File: config.mk
export PLATFORM = asap7
export DESIGN_NAME = scan_ctrl
export DESIGN_NICKNAME = d
export VERILOG_FILES = /design/src/rtl/scan_pkg.sv /design/src/rtl/scan_shift_reg.sv /design/src/rtl/scan_ctrl.sv
export SDC_FILE = /design/constraint.sdc
export NUM_CORES = 1
export LEC_CHECK = 0
export BUFFER_PORTS_ARGS = -buffer_cell BUFx2_ASAP7_75t_R
export CAP_MARGIN = 25
export CORE_ASPECT_RATIO = 1.2
export CORE_MARGIN = 1
export CORE_UTILIZATION = 50
export CORNER = WC
export DETAILED_ROUTE_END_ITERATION = 16
export MAX_ROUTING_LAYER = M5
export PLACE_DENSITY_LB_ADDON = 0.12
export SLEW_MARGIN = 15
export SYNTH_ARGS = -nofsm -noshare
export SYNTH_HDL_FRONTEND = slang
export SYNTH_SLANG_ARGS = --single-unit
File: constraint.sdc
# times in ps, capacitances in fF
create_clock -name clk -period 430 [get_ports clk]
set_clock_uncertainty 5 [all_clocks]
set_input_delay 21.5 -clock clk [delete_from_list [all_inputs] [get_ports clk]]
set_output_delay 21.5 -clock clk [all_outputs]
set_load 5 [all_outputs]
File: src/rtl/scan_pkg.sv
// Shared definitions for the scan-chain controller: op codes, FSM states, counter sizing.
// Latency: n/a (package).
// Backpressure: n/a (package).
package scan_pkg;

    localparam logic [1:0] SCAN_OP_CAPTURE = 2'd0;
    localparam logic [1:0] SCAN_OP_LOAD    = 2'd1;
    localparam logic [1:0] SCAN_OP_SWAP    = 2'd2;

    typedef enum logic [1:0] {
        ST_IDLE  = 2'd0,
        ST_SHIFT = 2'd1,
        ST_DONE  = 2'd2
    } scan_state_e;

    // Shift counter must hold 0..chain_len without wrapping.
    function automatic int scan_cnt_w(input int chain_len);
        return (chain_len < 1) ? 1 : $clog2(chain_len + 1);
    endfunction

endpackage

File: src/rtl/scan_shift_reg.sv
// Right-shifting register with serial input at the MSB, parallel load and clear.
// Latency: one cycle per operation; clear beats load beats shift.
// Backpressure: none, the owner decides when to shift.
module scan_shift_reg #(
    parameter int W = 8
) (
    input  logic         clk,
    input  logic         rst,
    input  logic         clr_i,
    input  logic         load_i,
    input  logic [W-1:0] load_dat_i,
    input  logic         shift_i,
    input  logic         si_i,
    output logic [W-1:0] dat_o
);

    logic [W-1:0] sr_q;
    logic [W-1:0] sr_d;
    logic [W-1:0] shifted;

    // Next value: bit 0 falls out, serial input enters at the top.
    always_comb begin
        shifted        = sr_q >> 1;
        shifted[W-1]   = si_i;
        sr_d           = sr_q;
        if (clr_i) begin
            sr_d = '0;
        end else if (load_i) begin
            sr_d = load_dat_i;
        end else if (shift_i) begin
            sr_d = shifted;
        end
    end

    // Register with asynchronous clear.
    always_ff @(posedge clk or negedge rst) begin
        if (!rst) begin
            sr_q <= '0;
        end else begin
            sr_q <= sr_d;
        end
    end

    assign dat_o = sr_q;

endmodule

File: src/rtl/scan_ctrl.sv
// Scan-chain controller: rotates an attached chain once per command (capture, load or swap).
// Latency: accept at t, chain_en for CHAIN_LEN cycles, dump_valid at t+CHAIN_LEN+1, ready at t+CHAIN_LEN+2.
// Backpressure: cmd_ready is low from accept until back in IDLE; held commands wait there.
module scan_ctrl
    import scan_pkg::*;
#(
    parameter int CHAIN_LEN = 8,
    parameter int CNT_W     = scan_cnt_w(CHAIN_LEN)
) (
    input  logic                 clk,
    input  logic                 rst,
    input  logic                 cmd_valid,
    output logic                 cmd_ready,
    input  logic [1:0]           cmd_op,
    input  logic [CHAIN_LEN-1:0] load_data,
    output logic                 chain_en,
    output logic                 chain_si,
    input  logic                 chain_so,
    output logic [CHAIN_LEN-1:0] dump_data,
    output logic                 dump_valid,
    output logic                 busy
);

    scan_state_e          state_q, state_d;
    logic [1:0]           op_q, op_d;
    logic [CNT_W-1:0]     cnt_q, cnt_d;
    logic                 chain_en_q, chain_en_d;
    logic [CHAIN_LEN-1:0] dump_data_q, dump_data_d;
    logic [CHAIN_LEN-1:0] load_sr;
    logic [CHAIN_LEN-1:0] dump_sr;
    logic                 accept;
    logic                 shifting;
    logic                 last_shift;
    logic                 op_dumps;
    logic                 op_loads;
    logic                 load_sr_unused;

    assign accept     = cmd_valid && cmd_ready;
    assign shifting   = (state_q == ST_SHIFT);
    assign last_shift = shifting && (cnt_q == CNT_W'(CHAIN_LEN - 1));
    // Reserved op 3 behaves as CAPTURE, so everything except LOAD reports a dump.
    assign op_dumps   = (op_q != SCAN_OP_LOAD);
    assign op_loads   = (op_q == SCAN_OP_LOAD) || (op_q == SCAN_OP_SWAP);

    // Only bit 0 of the load register feeds the chain; the rest is shift storage.
    assign load_sr_unused = ^load_sr;

    // Outgoing data, shifted LSB-first into the chain.
    scan_shift_reg #(.W(CHAIN_LEN)) u_load_sr (
        .clk        (clk),
        .rst        (rst),
        .clr_i      (1'b0),
        .load_i     (accept),
        .load_dat_i (load_data),
        .shift_i    (shifting),
        .si_i       (1'b0),
        .dat_o      (load_sr)
    );

    // Unloaded chain bits enter at the top; after CHAIN_LEN shifts the first bit out sits in bit 0.
    scan_shift_reg #(.W(CHAIN_LEN)) u_dump_sr (
        .clk        (clk),
        .rst        (rst),
        .clr_i      (accept),
        .load_i     (1'b0),
        .load_dat_i ('0),
        .shift_i    (shifting),
        .si_i       (chain_so),
        .dat_o      (dump_sr)
    );

    // FSM state register.
    always_ff @(posedge clk or negedge rst) begin
        if (!rst) begin
            state_q <= ST_IDLE;
        end else begin
            state_q <= state_d;
        end
    end

    // FSM next state: one rotation of CHAIN_LEN edges, then a single DONE cycle.
    always_comb begin
        state_d = state_q;
        case (state_q)
            ST_IDLE:  if (accept) state_d = ST_SHIFT;
            ST_SHIFT: if (last_shift) state_d = ST_DONE;
            ST_DONE:  state_d = ST_IDLE;
            default:  state_d = ST_IDLE;
        endcase
    end

    // FSM outputs; during DONE the finished dump is shown directly so data and valid coincide.
    always_comb begin
        cmd_ready  = rst && (state_q == ST_IDLE);
        busy       = (state_q != ST_IDLE);
        dump_valid = (state_q == ST_DONE) && op_dumps;
        dump_data  = dump_valid ? dump_sr : dump_data_q;
        chain_en   = chain_en_q;
        chain_si   = 1'b0;
        if (shifting) begin
            chain_si = op_loads ? load_sr[0] : chain_so;
        end
    end

    // Datapath next values: op latch, shift counter, registered scan enable, held dump.
    always_comb begin
        op_d        = accept ? cmd_op : op_q;
        cnt_d       = cnt_q;
        chain_en_d  = chain_en_q;
        dump_data_d = dump_data_q;
        if (accept) begin
            cnt_d      = '0;
            chain_en_d = 1'b1;
        end else if (shifting) begin
            cnt_d = cnt_q + CNT_W'(1);
        end
        if (last_shift) begin
            chain_en_d = 1'b0;
        end
        if (dump_valid) begin
            dump_data_d = dump_sr;
        end
    end

    // Datapath registers; an async reset drops chain_en at once and abandons the rotation.
    always_ff @(posedge clk or negedge rst) begin
        if (!rst) begin
            op_q        <= SCAN_OP_CAPTURE;
            cnt_q       <= '0;
            chain_en_q  <= 1'b0;
            dump_data_q <= '0;
        end else begin
            op_q        <= op_d;
            cnt_q       <= cnt_d;
            chain_en_q  <= chain_en_d;
            dump_data_q <= dump_data_d;
        end
    end

endmodule

# == Word-level counts from Yosys, hierarchy flattened ==
# Cells that the tools add are included.
# Widths: inputs -> output; s select.
# word_totals
output_inout_bits,13
wordCells,40
inputBits,14
ff_bits,33
# op_classes
n_reduce_logical,10
n_addsub,1
muxes,14
n_eq_ne,8
# ops
op,count
$mux 8,5
$mux 4,2
$reduce_bool 2->1,3
$add 4x1->4 const B,1
$eq 2x1->1 const B,2
$eq 2x2->1 const B,2
$eq 4x3->1 const B,1
$logic_and 1x1->1,4
$mux 1,4
$mux 2,2
$ne 2x1->1 const B,2
$pmux 2 s2,1
$logic_not 2->1,1
$ne 2x2->1 const B,1
$reduce_and 2->1,1
$logic_or 1x1->1,1

# == Depth between registers and ports, before layout ==
# Gate-level depths: netlist (run 1).
# depth
depth_word,5
mapped_depth,7
ltp_nobuf,6

# == Modules after synthesis ==
# A second synthesis (run 1) with hierarchy kept.
# unflattened
cells_unflattened,176
hier_area_um2,25.398
# by_module_without_submodules
mod,seq_area_each_um2,cells_per_inst,instances,area_each_um2
scan_shift_reg,3.033,50,2,6.692
scan_ctrl,6.444,76,1,12.014

# == Worst setup path after synthesis (run 1) ==
# OpenSTA, ideal clock, no wires.
# synth_timing
path_kind,register to register
start,register state_q[1]
end,register dump_data_q[0]
path_buffers,1
path_slack_ps,38.2
setup_time_ps,49.9
stages_incl_launch_ff,8
t_required_ps,375.1
arrival_time_ps,336.9
period_less_slack_ps,391.8
cell_sequence,DFFASRHQNx1 BUFx6f INVx2 AND2x2 OAI21x1 INVx5 AND2x2 AOI21x1
# synth_between
elab_chain_cells,3
# synth_rtl
element,line,source
from (decl),scan_ctrl.sv:24,"scan_state_e state_q, state_d;"
from (signal assigned),scan_ctrl.sv:77,state_q <= state_d;
$eq 2x2->1,scan_ctrl.sv:96,dump_valid = (state_q == ST_DONE) && op_dumps;
$logic_and 1x1->1,scan_ctrl.sv:96,
net dump_valid,scan_ctrl.sv:20,"output logic dump_valid,"
$mux 8,--,
net dump_data[0],scan_ctrl.sv:19,"output logic [CHAIN_LEN-1:0] dump_data,"
to (signal assigned),scan_ctrl.sv:136,dump_data_q <= dump_data_d;
to (decl),scan_ctrl.sv:28,"logic [CHAIN_LEN-1:0] dump_data_q, dump_data_d;"
# The timed path passes the listed nets, and every way through them passes these cells.
# A chain may end at the register's enable or synchronous reset.

# == Worst setup path after layout (run 1) ==
# layout_timing
start,register state_q[1]
end,output port dump_data[7]
# layout_between
elab_chain_cells,3
# layout_rtl
element,line,source
$eq 2x2->1,scan_ctrl.sv:96,
$logic_and 1x1->1,scan_ctrl.sv:96,
$mux 8,scan_ctrl.sv:97,dump_data = dump_valid ? dump_sr : dump_data_q;
to (decl),scan_ctrl.sv:19,
# Every way passes these cells.

==> impl_summary.txt, run 1 <==
----------------------------------------------------
[GRT]
  First-pass GRT wire length ... 675 um
  Via count of the first global-routing pass ... 1504
  Remaining global-route overflow ... 0
  Pin count of the biggest net entering global routing ... 34
  Global routing usage summed across all routing layers ... 0.0893

[Yosys]
  Mean instance size in the synthesized netlist ... 0.158 um2
  Combined area of all synthesized cells ... 23.7 um2
  Part of the Yosys area used for sequential elements ... 0.528
  Leading area contributor after synthesis ... DFFASRHQNx1
  Cell types with the largest area share after synthesis ... DFFASRHQNx1, AO21x1, OA211x2, AOI211x1, AOI21x1
  Post-Synthesis Cells ... 150
  Share of the synthesized area in the top cell type ... 0.528
  Count of synthesis-stage warnings from yosys ... 1
  Number of distinct library cells after synthesis ... 23
  Total of flip-flops plus latches after synthesis ... 33

[Placed design]
  Worst slack after detailed placement ... 58.1 ps
  Placed Cells ... 252
  Post-place instance area ... 27.4 um2
  Placer congestion estimate ... 0.535
  Post-DP HPWL ... 291 um
  Count of input and output buffers ... 26

[Pwr]
  Sw Pwr ... 0.144 mW
  Pwr dens ... 12900 nW/um2
  Cell leakage power ... 277 nW
  Sequential power share ... 0.378
  Portion of total power attributed to combinational logic ... 0.488
  Internal ... 0.246 mW
  Switching portion of total power ... 0.370
  Clk network pwr share ... 0.134
  IR Drop Worst-Case VDD ... 0.00224 V

[Floorplanning]
  Full die area ... 79.1 um2
  Effective utilization at floorplan ... 0.524
  Core area ... 45.3 um2
  Die outline width ... 8.29 um
  Number of rows created at floorplan ... 27
  Die span in y ... 9.54 um
  Boundary pin count ... 27

[Setup path]
  Register-to-Register Path Depth ... 5
  CP Data Required Time ... 404 ps
  Startpoint-to-endpoint class of the critical path ... register to primary output
  Startpoint type of the worst setup path ... register
  Start of the worst register-to-register path ... state_q[0]
  Critical path fanouts, max ... 9
  Internal reg-to-reg setup slack ... 59 ps
  Endpoint of the worst-slack reg-to-reg timing path ... u_load_sr.dat_o[6]
  CP Capture Type ... primary output
  CP Data Arrival Time ... 390 ps

[Run]
  Max capacitance violation total ... 0

[Timing]
  Final worst path period need ... 417 ps
  Number of setup violations in the final report ... 0
  Count of final hold-check violations ... 0
  Max Fclk ... 2.40 GHz
  Max-slew violation total from the final report ... 0
  Slew of the pin with the lowest slew margin ... 220 ps
  Max_slew headroom ... 0.311
  Share of the clock period used by the worst path after layout ... 0.969
  Final Worst Setup Slack ... 13.4 ps
  Unrepaired setup endpoints after global routing ... true

[Detailed routing]
  1st-iter DRT viols ... 16
  Avg Vias per Cell ... 5.57
  Number of antenna-violating nets in the routed design ... 0
  Detail-routed net length per standard cell ... 1.43 um
  Count of TritonRoute iterations in the first routing pass ... 2
  Detailed-route via count ... 1587
  Routed Wire Length ... 408 um
  Drt drc ... 0

[Clock tree]
  Worst-case clock buffer depth ... 2
  Clock insertion delay at the later pin of the skew report ... 75 ps
  Cell at the root of the clock tree ... BUFx2
  H-tree lvl count ... 2
  Inserted Clock Buffers ... 5
  Clock sink count ... 33
  Clock-pin slew on the worst setup and hold paths ... 47 ps
  Clock tree from TritonCTS ... done

[Final layout]
  Count of filler cells inserted in the layout ... 253
  Most common library cell in the layout ignoring fill and taps ... BUFx2
  Finished Layout Cells ... 285
  Ratio of cells with drive above 1 in the final layout ... 0.407
  Layout net count ... 244
  Antenna diode count ... 0
  Design area ... 30.3 um2
  Highest-count cells in the layout ignoring fill and taps ... BUFx2, DFFASRHQNx1, TIEHIx1
  Area grow syn2layout ... 27.7%

[Hold path]
  Type of the tightest min-delay check ... input port to asynchronous set/reset pin

[Status]
  Outcome ... completed

----------------------------------------------------
-- worst max-delay path, stage by stage, from the launching register on --
cell         delay (ps)
DFFASRHQNx1         106
INVx2                26
AND2x2               34
OAI21x1              30
INVx5                25
AND2x2               35
AOI21x1              17
BUFx3                40
-- power groups by stage --
stage / Clock [mW] / Combinational [mW] / Sequential (mW)
6_report: 0.0522 / 0.190 / 0.148
3_3_place_gp: 0 / 0.178 / 0.151
2_1_floorplan: 0 / 0.179 / 0.148
4_1_cts: 0.0526 / 0.187 / 0.148
5_1_grt: 0.0547 / 0.200 / 0.150
3_5_place_dp: 0 / 0.181 / 0.152
-- state kept, by name, summed over array words and instances (netlist names) --
| name | flops |
|---|---|
| chain_en | 1 |
| cnt_q | 4 |
| dump_data_q | 8 |
| op_q | 2 |
| state_q | 2 |
| u_dump_sr.dat_o | 8 |
| u_load_sr.dat_o | 8 |
-- synthesized netlist by cell type, drive strengths merged --
cell        n
TIEHI       1
AND3       11
AO21       19
NAND2       6
OA21        2
INV        16
AOI211      6
BUF        17
NOR2        2
OAI21       3
AOI21       9
AND2       11
DFFASRHQN  33
OA211      10
OR4         2
XOR2        1
OR2         1
-- logic make-up after synthesis --
family                 share of synthesized area
AO/OA/AOI/OAI                              0.231
XOR/XNOR                                 0.00677
buffers and inverters                      0.105
flip-flops                                 0.528
other                                    0.00185
AND/OR/NAND/NOR                            0.128
-- cell type report --
| class | count | area, um2 | area share |
|---|---|---|---|
| clock buffer | 8 | 0.919 | 0.0303 |
| inverter | 16 | 0.773 | 0.0255 |
| multi-input combinational | 83 | 8.68 | 0.286 |
| sequential | 33 | 12.5 | 0.413 |
| tap | 54 | 1.57 | 0.0520 |
| tie | 33 | 1.44 | 0.0477 |
| timing repair buffer | 58 | 4.39 | 0.145 |
-- layer usage --
metal,global-route usage,vias up,wire length [um]
M4,0.0271,14,28
M1,-,622,-
M2,0.138,893,147
M7,-,-,0
M6,-,0,0
M3,0.146,58,222
M5,0.0228,0,10
-- how the worst max path moves through the flow --
| stage | start | depth (start not counted) | endpoint | slack [ps] |
|---|---|---|---|---|
| 6_report | state_q[1] | 7 | dump_data[7] | 13 |
| 3_3_place_gp | state_q[1] | 6 | dump_data[5] | 70 |
| 4_1_cts | state_q[1] | 6 | dump_data[7] | 4 |
| 5_1_grt | state_q[1] | 7 | dump_data[5] | -4 |
| 3_5_place_dp | state_q[1] | 6 | dump_data[7] | 58 |
| 2_1_floorplan | state_q[1] | 7 | dump_data_q[0] | 38 |
-- repair_timing --
item / in CTS / in global routing
endpoints found under the hold margin: 13 / 0
hold buffers: 22 / 0
resized for setup: 1 / 9
setup buffers: 2 / 1
endpoints found under the setup margin: 8 / 8
-- through the flow --
step                      hold slack (ps)  setup TNS, ps  utilization  total power, mW
after floorplan                     -11.7              0            -            0.327
after global placement               52.7              0        0.605            0.329
after detailed placement             53.1              0        0.605            0.333
after CTS                            3.64              0        0.664            0.388
after global routing                 3.64          -18.2        0.669            0.405
final                                3.49              0        0.669            0.390
Power figures use the tool's default switching activity.
==> inputs of run 2 (changes only) <==
--- a/config.mk
+++ b/config.mk
@@ -14,6 +14,7 @@
 export DETAILED_ROUTE_END_ITERATION = 16
 export MAX_ROUTING_LAYER = M5
 export PLACE_DENSITY_LB_ADDON = 0.12
+export SETUP_SLACK_MARGIN = 15.0
 export SLEW_MARGIN = 15
 export SYNTH_ARGS = -nofsm -noshare
 export SYNTH_HDL_FRONTEND = slang
==> run 2 against run 1 <==
  * Wire length grew 5.1%
  * First-iteration DRC count grew 100%
  * Sequential power is essentially flat
  * Largest power group unchanged
  * Critical path depth is the same
  * Sequential share of layout area shrank 1.5 points
  * Power grew 3.8%
  * Critical endpoint is now dump_data[2]
  * Die area is the same
  * Final area grew 3.8%
==> impl_summary.txt, run 2 (synthesized netlist as in run 1, its figures left out) <==
----------------------------------------------------
[Pwr]
  Total Power ... 0.405 mW (+3.8%)
  IR Drop Worst-Case VDD ... 0.00241 V (+7.7%)
  Pwr dens ... 12900 nW/um2 (about the same)
  Cell leakage power ... 305 nW (+10%)

[Timing]
  Max_slew headroom ... 0.312 (+0.00113)
  Share of the clock period used by the worst path after layout ... 0.972 (+0.00321)
  Slew of the pin with the lowest slew margin ... 220 ps (-0.361 ps)
  Max-slew violation total from the final report ... 0 (unchanged)
  Final total negative setup slack ... 0 ps (unchanged)
  Final Worst Setup Slack ... 12.0 ps (-1.38 ps)
  Count of final hold-check violations ... 0 (unchanged)
  Max Fclk ... 2.39 GHz (-0.33%)
  Unrepaired setup endpoints after global routing ... true
  Final worst path period need ... 418 ps (+1.38 ps)
  Number of setup violations in the final report ... 0 (unchanged)
  Worst slack on hold paths ... 4.90 ps (+1.41 ps)

[Final layout]
  Finished Layout Cells ... 296 (+3.9%)
  Antenna diode count ... 0 (unchanged)
  Area grow syn2layout ... 32.5%
  Layout net count ... 255 (+4.5%)
  Most common library cell in the layout ignoring fill and taps ... BUFx2
  Highest-count cells in the layout ignoring fill and taps ... BUFx2, DFFASRHQNx1, TIEHIx1
  Ratio of cells with drive above 1 in the final layout ... 0.438 (+0.0311)

[Floorplanning]
  Number of rows created at floorplan ... 27 (unchanged)
  Core area ... 45.3 um2 (unchanged)
  Full die area ... 79.1 um2 (unchanged)
  Die outline width ... 8.29 um (unchanged)
  Effective utilization at floorplan ... 0.524 (unchanged)
  Die span in y ... 9.54 um (unchanged)
  Boundary pin count ... 27 (unchanged)

[Setup path]
  CP Data Arrival Time ... 391 ps (about the same)
  Gate family responsible for the most delay along the worst path ... flip-flops
  Bufs and invs on worst path ... 3 (unchanged)
  Startpoint type of the worst setup path ... register
  Critical path fanouts, max ... 4 (-5)
  Standard cell with the maximum stage delay on the critical path ... DFFASRHQNx1
  Critical path's largest stage delay ... 106 ps (about the same)
  CP Data Required Time ... 404 ps (about the same)
  Cells along the critical path ... INVx2, AND2x2, OAI21x1, INVx2, AND2x2, AOI21x1, BUFx3
  Startpoint-to-endpoint class of the critical path ... register to primary output
  CP Capture Type ... primary output
  Internal reg-to-reg setup slack ... 59 ps (about the same)

[Clock tree]
  Inserted Clock Buffers ... 5 (unchanged)
  Cell at the root of the clock tree ... BUFx2
  Clock insertion delay at the later pin of the skew report ... 75 ps (about the same)
  Clock-pin slew on the worst setup and hold paths ... 47 ps (about the same)
  Clock sink count ... 33 (unchanged)
  H-tree lvl count ... 2 (unchanged)
  Clock tree from TritonCTS ... done
  Worst-case clock buffer depth ... 2 (unchanged)

[Detailed routing]
  1st-iter DRT viols ... 32 (+16)
  Detail-routed net length per standard cell ... 1.45 um (+1.2%)
  M3 wire len ... 233 um (+5.0%)
  Detailed-route via count ... 1642 (+3.5%)
  Routed Wire Length ... 429 um (+5.1%)
  Number of antenna-violating nets in the routed design ... 0 (unchanged)
  DRT M2 WL ... 152 um (+3.4%)
  Avg Vias per Cell ... 5.55 (-0.38%)
  Drt drc ... 0 (unchanged)
  Count of TritonRoute iterations in the first routing pass ... 2 (unchanged)
  Wire length on M4 ... 31 um (+11%)

[GRT]
  Global routing usage summed across all routing layers ... 0.0920 (+0.00270)
  Via count of the first global-routing pass ... 1544 (+2.7%)
  Pin count of the biggest net entering global routing ... 34 (unchanged)
  First-pass GRT wire length ... 694 um (+2.8%)
  Remaining global-route overflow ... 0 (unchanged)
  M3 usage ... 0.151 (+0.00532)
  M2 track demand over resource ... 0.142 (+0.00396)
  M4 layer usage reported by global route ... 0.0276 (+0.000532)
  Most used routing layer in global routing ... M3

[Placed design]
  Worst slack after detailed placement ... 58.1 ps (unchanged)
  Placer congestion estimate ... 0.535 (unchanged)
  Count of input and output buffers ... 26 (unchanged)
  Post-DP HPWL ... 291 um (unchanged)
  Placed Cells ... 252 (unchanged)

[Run]
  Max capacitance violation total ... 0 (unchanged)

[Hold path]
  Type of the tightest min-delay check ... input port to asynchronous set/reset pin

[Status]
  Outcome ... completed

----------------------------------------------------
run 2: cell types whose count changed in the layout (fill, tap and decap cells not counted):
cell / before / now
AND2x2: 10 / 5
AND2x4: 1 / 6
BUFx2: 54 / 63
BUFx3: 8 / 9
BUFx4f: 1 / 0
BUFx6f: 0 / 1
INVx1: 14 / 13
INVx2: 1 / 3
run 2: area by class of cell:
cell class / instances / area [um2]
flip-flops and latches: 33 / 12.5
fillers: 247 / 13.9
repair inverters: 1 / 0.0583
clock buffers: 8 / 0.919
multi-input cells: 83 / 8.97
tie cells: 33 / 1.44
repair buffers: 68 / 5.16
inverters: 16 / 0.787
well taps: 54 / 1.57
run 2: what timing repair did:
item | 4_1_cts | 5_1_grt
cloned | 1 | 0
pin swaps | 4 | 4
hold endpoints to repair | 13 | 0
hold buffers | 22 | 0
endpoints found under the setup margin | 9 | 10
setup buffers | 7 | 6
gates resized for setup | 11 | 6
run 2: through the flow:
| step | cell area (um2) | utilization |
|---|---|---|
| after floorplan | 25.1 | - |
| after global placement | 27.4 | 0.605 |
| after detailed placement | 27.4 | 0.605 |
| after CTS | 30.7 | 0.678 |
| after global routing | 31.4 | 0.694 |
| final | 31.4 | 0.694 |
run 2: final timing paths:
| kind | from | endpoint | cells after the start |
|---|---|---|---|
| setup reg to reg | state_q[0] | u_load_sr.dat_o[6] | 5 |
| setup / recovery | state_q[1] | dump_data[2] | 7 |
| min in group clk | chain_so | u_dump_sr.dat_o[7] | 3 |
| hold reg to reg | dump_data_q[6] | dump_data_q[6] | 1 |
| max in group asynchronous | rst | u_load_sr.dat_o[1] | 2 |
| hold / removal | rst | u_dump_sr.dat_o[2] | 2 |
run 2: layer usage:
metal | vias up | part of all wire
M1 | 644 | -
M2 | 920 | 0.35
M3 | 64 | 0.54
M4 | 14 | 0.072
M5 | 0 | 0.023
M6 | 0 | 0
M7 | - | 0
run 2: report_power, final:
group	switching, mW	internal (mW)
Sequential	0.0242	0.125
Clock	0.0233	0.0291
Combinational	0.102	0.101
==> inputs of run 3 (changes only) <==
--- a/config.mk
+++ b/config.mk
@@ -8,7 +8,6 @@
 export BUFFER_PORTS_ARGS = -buffer_cell BUFx2_ASAP7_75t_R
 export CAP_MARGIN = 25
 export CORE_ASPECT_RATIO = 1.2
-export CORE_MARGIN = 1
 export CORE_UTILIZATION = 50
 export CORNER = WC
 export DETAILED_ROUTE_END_ITERATION = 16
==> constraint.sdc (replaced) <==
# times in ps, capacitances in fF
create_clock -name clk -period 433 [get_ports clk]
set_clock_uncertainty 5 [all_clocks]
set_input_delay 21.65 -clock clk [delete_from_list [all_inputs] [get_ports clk]]
set_output_delay 21.65 -clock clk [all_outputs]
set_load 5 [all_outputs]
==> run 3 against run 2 <==
  * Sequential power about the same
  * Critical endpoint is now dump_data[3]
  * Clock-buffer cell count unchanged
  * Wire length down 7.0%
  * Largest power group unchanged
  * Final cell count down 3.7%
  * Non-clock buffer count down 10
  * Critical path depth unchanged
  * Setup slack better by 7.7 ps
  * Sequential share of layout area up 1.9 points
  * Clock power down 31%
  * Via count down 4.5%
  * Worst hold slack worse by 0.79 ps
==> impl_summary.txt, run 3 (synthesized netlist as in run 1, its figures left out) <==
----------------------------------------------------
[GRT]
  First-pass GRT wire length ... 668 um (-3.7%)
  Remaining global-route overflow ... 0 (unchanged)
  Pin count of the biggest net entering global routing ... 34 (unchanged)
  Via count of the first global-routing pass ... 1540 (-0.26%)
  Global routing usage summed across all routing layers ... 0.0879 (-0.00406)

[Placed design]
  Placer congestion estimate ... 0.531 (-0.75%)
  Worst slack after detailed placement ... 62.1 ps (+3.97 ps)
  Post-DP HPWL ... 288 um (-1.3%)
  Count of input and output buffers ... 26 (unchanged)
  Post-place instance area ... 27.4 um2 (unchanged)

[Clock tree]
  Clock sink count ... 33 (unchanged)
  Cell at the root of the clock tree ... BUFx2
  Clock-pin slew on the worst setup and hold paths ... 44 ps (-2 ps)
  H-tree lvl count ... 2 (unchanged)
  Clock insertion delay at the later pin of the skew report ... 74 ps (-2 ps)
  Inserted Clock Buffers ... 5 (unchanged)
  Clock tree from TritonCTS ... done
  Worst-case clock buffer depth ... 2 (unchanged)

[Floorplanning]
  Effective utilization at floorplan ... 0.524 (unchanged)
  Full die area ... 79.1 um2 (unchanged)
  Die outline width ... 8.29 um (unchanged)
  Number of rows created at floorplan ... 27 (unchanged)
  Die span in y ... 9.54 um (unchanged)
  Boundary pin count ... 27 (unchanged)
  Core area ... 45.3 um2 (unchanged)

[Final layout]
  Highest-count cells in the layout ignoring fill and taps ... BUFx2, DFFASRHQNx1, TIEHIx1
  Antenna diode count ... 0 (unchanged)
  Layout net count ... 244 (-4.3%)
  Post-layout utilization of the core ... 0.662 (-0.0319)
  Count of filler cells inserted in the layout ... 251 (+1.6%)
  Area grow syn2layout ... 26.4%
  Most common library cell in the layout ignoring fill and taps ... BUFx2
  Ratio of cells with drive above 1 in the final layout ... 0.407 (-0.0311)
  Design area ... 30.0 um2 (-4.6%)

[Detailed routing]
  M3 wire len ... 212 um (-9.0%)
  DRT M2 WL ... 146 um (-3.9%)
  Wire length on M4 ... 28 um (-9.7%)
  Count of TritonRoute iterations in the first routing pass ... 2 (unchanged)
  Detail-routed net length per standard cell ... 1.40 um (-3.4%)
  Routed Wire Length ... 399 um (-7.0%)
  1st-iter DRT viols ... 13 (-59%)
  Number of antenna-violating nets in the routed design ... 0 (unchanged)
  Drt drc ... 0 (unchanged)
  Avg Vias per Cell ... 5.50 (-0.82%)
  Detailed-route via count ... 1568 (-4.5%)

[Setup path]
  Startpoint type of the worst setup path ... register
  CP Data Arrival Time ... 387 ps (-5 ps)
  Startpoint-to-endpoint class of the critical path ... register to primary output
  CP Capture Type ... primary output
  Cells along the critical path ... INVx2, AND2x2, OAI21x1, INVx5, AND2x2, AOI21x1, BUFx3
  Critical path's largest stage delay ... 105 ps (about the same)
  Standard cell with the maximum stage delay on the critical path ... DFFASRHQNx1
  CP Data Required Time ... 406 ps (+3 ps)
  Bufs and invs on worst path ... 3 (unchanged)
  Critical path fanouts, max ... 9 (+5)
  Most common cell on crit path ... AND2x2
  Gate family responsible for the most delay along the worst path ... flip-flops

[Timing]
  Max Fclk ... 2.42 GHz
  Slew of the pin with the lowest slew margin ... 214 ps (-6.47 ps)
  Count of final hold-check violations ... 0 (unchanged)
  Max-slew violation total from the final report ... 0 (unchanged)
  Number of setup violations in the final report ... 0 (unchanged)
  Unrepaired setup endpoints after global routing ... true
  Share of the clock period used by the worst path after layout ... 0.954
  Final Worst Setup Slack ... 19.7 ps (+7.70 ps)
  Final worst path period need ... 413 ps
  Max_slew headroom ... 0.333 (+0.0202)

[Pwr]
  IR Drop Worst-Case VDD ... 0.00244 V (+1.1%)
  Cell leakage power ... 271 nW (-11%)
  Total Power ... 0.372 mW (-8.2%)
  Pwr dens ... 12400 nW/um2 (-3.7%)

[Status]
  Outcome ... completed

[Run]
  Max capacitance violation total ... 0 (unchanged)

[Hold path]
  Type of the tightest min-delay check ... input port to asynchronous set/reset pin

----------------------------------------------------
==> run 3: path summary, 6_finish.rpt <==
path / startpoint / cells past startpoint / slack (ps) / end
worst max-delay path: state_q[1] / 7 / 20 / dump_data[3]
worst min-delay path: rst / 2 / 4 / u_dump_sr.dat_o[2]
worst max register to register: state_q[0] / 5 / 60 / u_load_sr.dat_o[6]
worst min register to register: dump_data_q[6] / 1 / 75 / dump_data_q[6]
max in group asynchronous: rst / 2 / 368 / u_load_sr.dat_o[3]
min in group clk: chain_so / 3 / 14 / u_dump_sr.dat_o[7]
==> run 3: timing repair <==
item / in CTS / in global routing
setup buffers: 2 / 1
endpoints found under the hold margin: 11 / 2
hold buffers: 21 / 1
resized for setup: 9 / 1
setup endpoints to repair: 9 / 9
pin swaps: 0 / 0
==> run 3: layout make-up <==
type / instances / area, um2 / share of cell area
clock buffer: 8 / 0.583 / 0.0195
inverter: 16 / 0.773 / 0.0258
multi-input combinational: 83 / 8.68 / 0.289
sequential: 33 / 12.5 / 0.417
tap: 54 / 1.57 / 0.0525
tie: 33 / 1.44 / 0.0482
timing repair buffer: 58 / 4.42 / 0.147
==> run 3: power breakdown <==
part           internal [mW]  total, mW  switching (mW)
logic                 0.0911      0.189          0.0976
clock network         0.0144     0.0362          0.0217
registers              0.124      0.147          0.0229
total                  0.230      0.372           0.142
==> run 3: metal layers <==
layer	part of all wire	vias up	track usage
M7	0	-	-
M6	0	0	-
M5	0.028	0	0.0228
M4	0.070	12	0.0239
M3	0.53	63	0.145
M2	0.37	871	0.136
M1	-	622	-
==> run 3: metrics by stage <==
step,hold WS [ps],TNS (ps),cells
floorplan,-11.6,0,182
global placement,52.8,0,252
detailed placement,53.6,0,252
CTS,0.222,0,283
global route,1.46,-3.60,285
finish,4.11,0,285
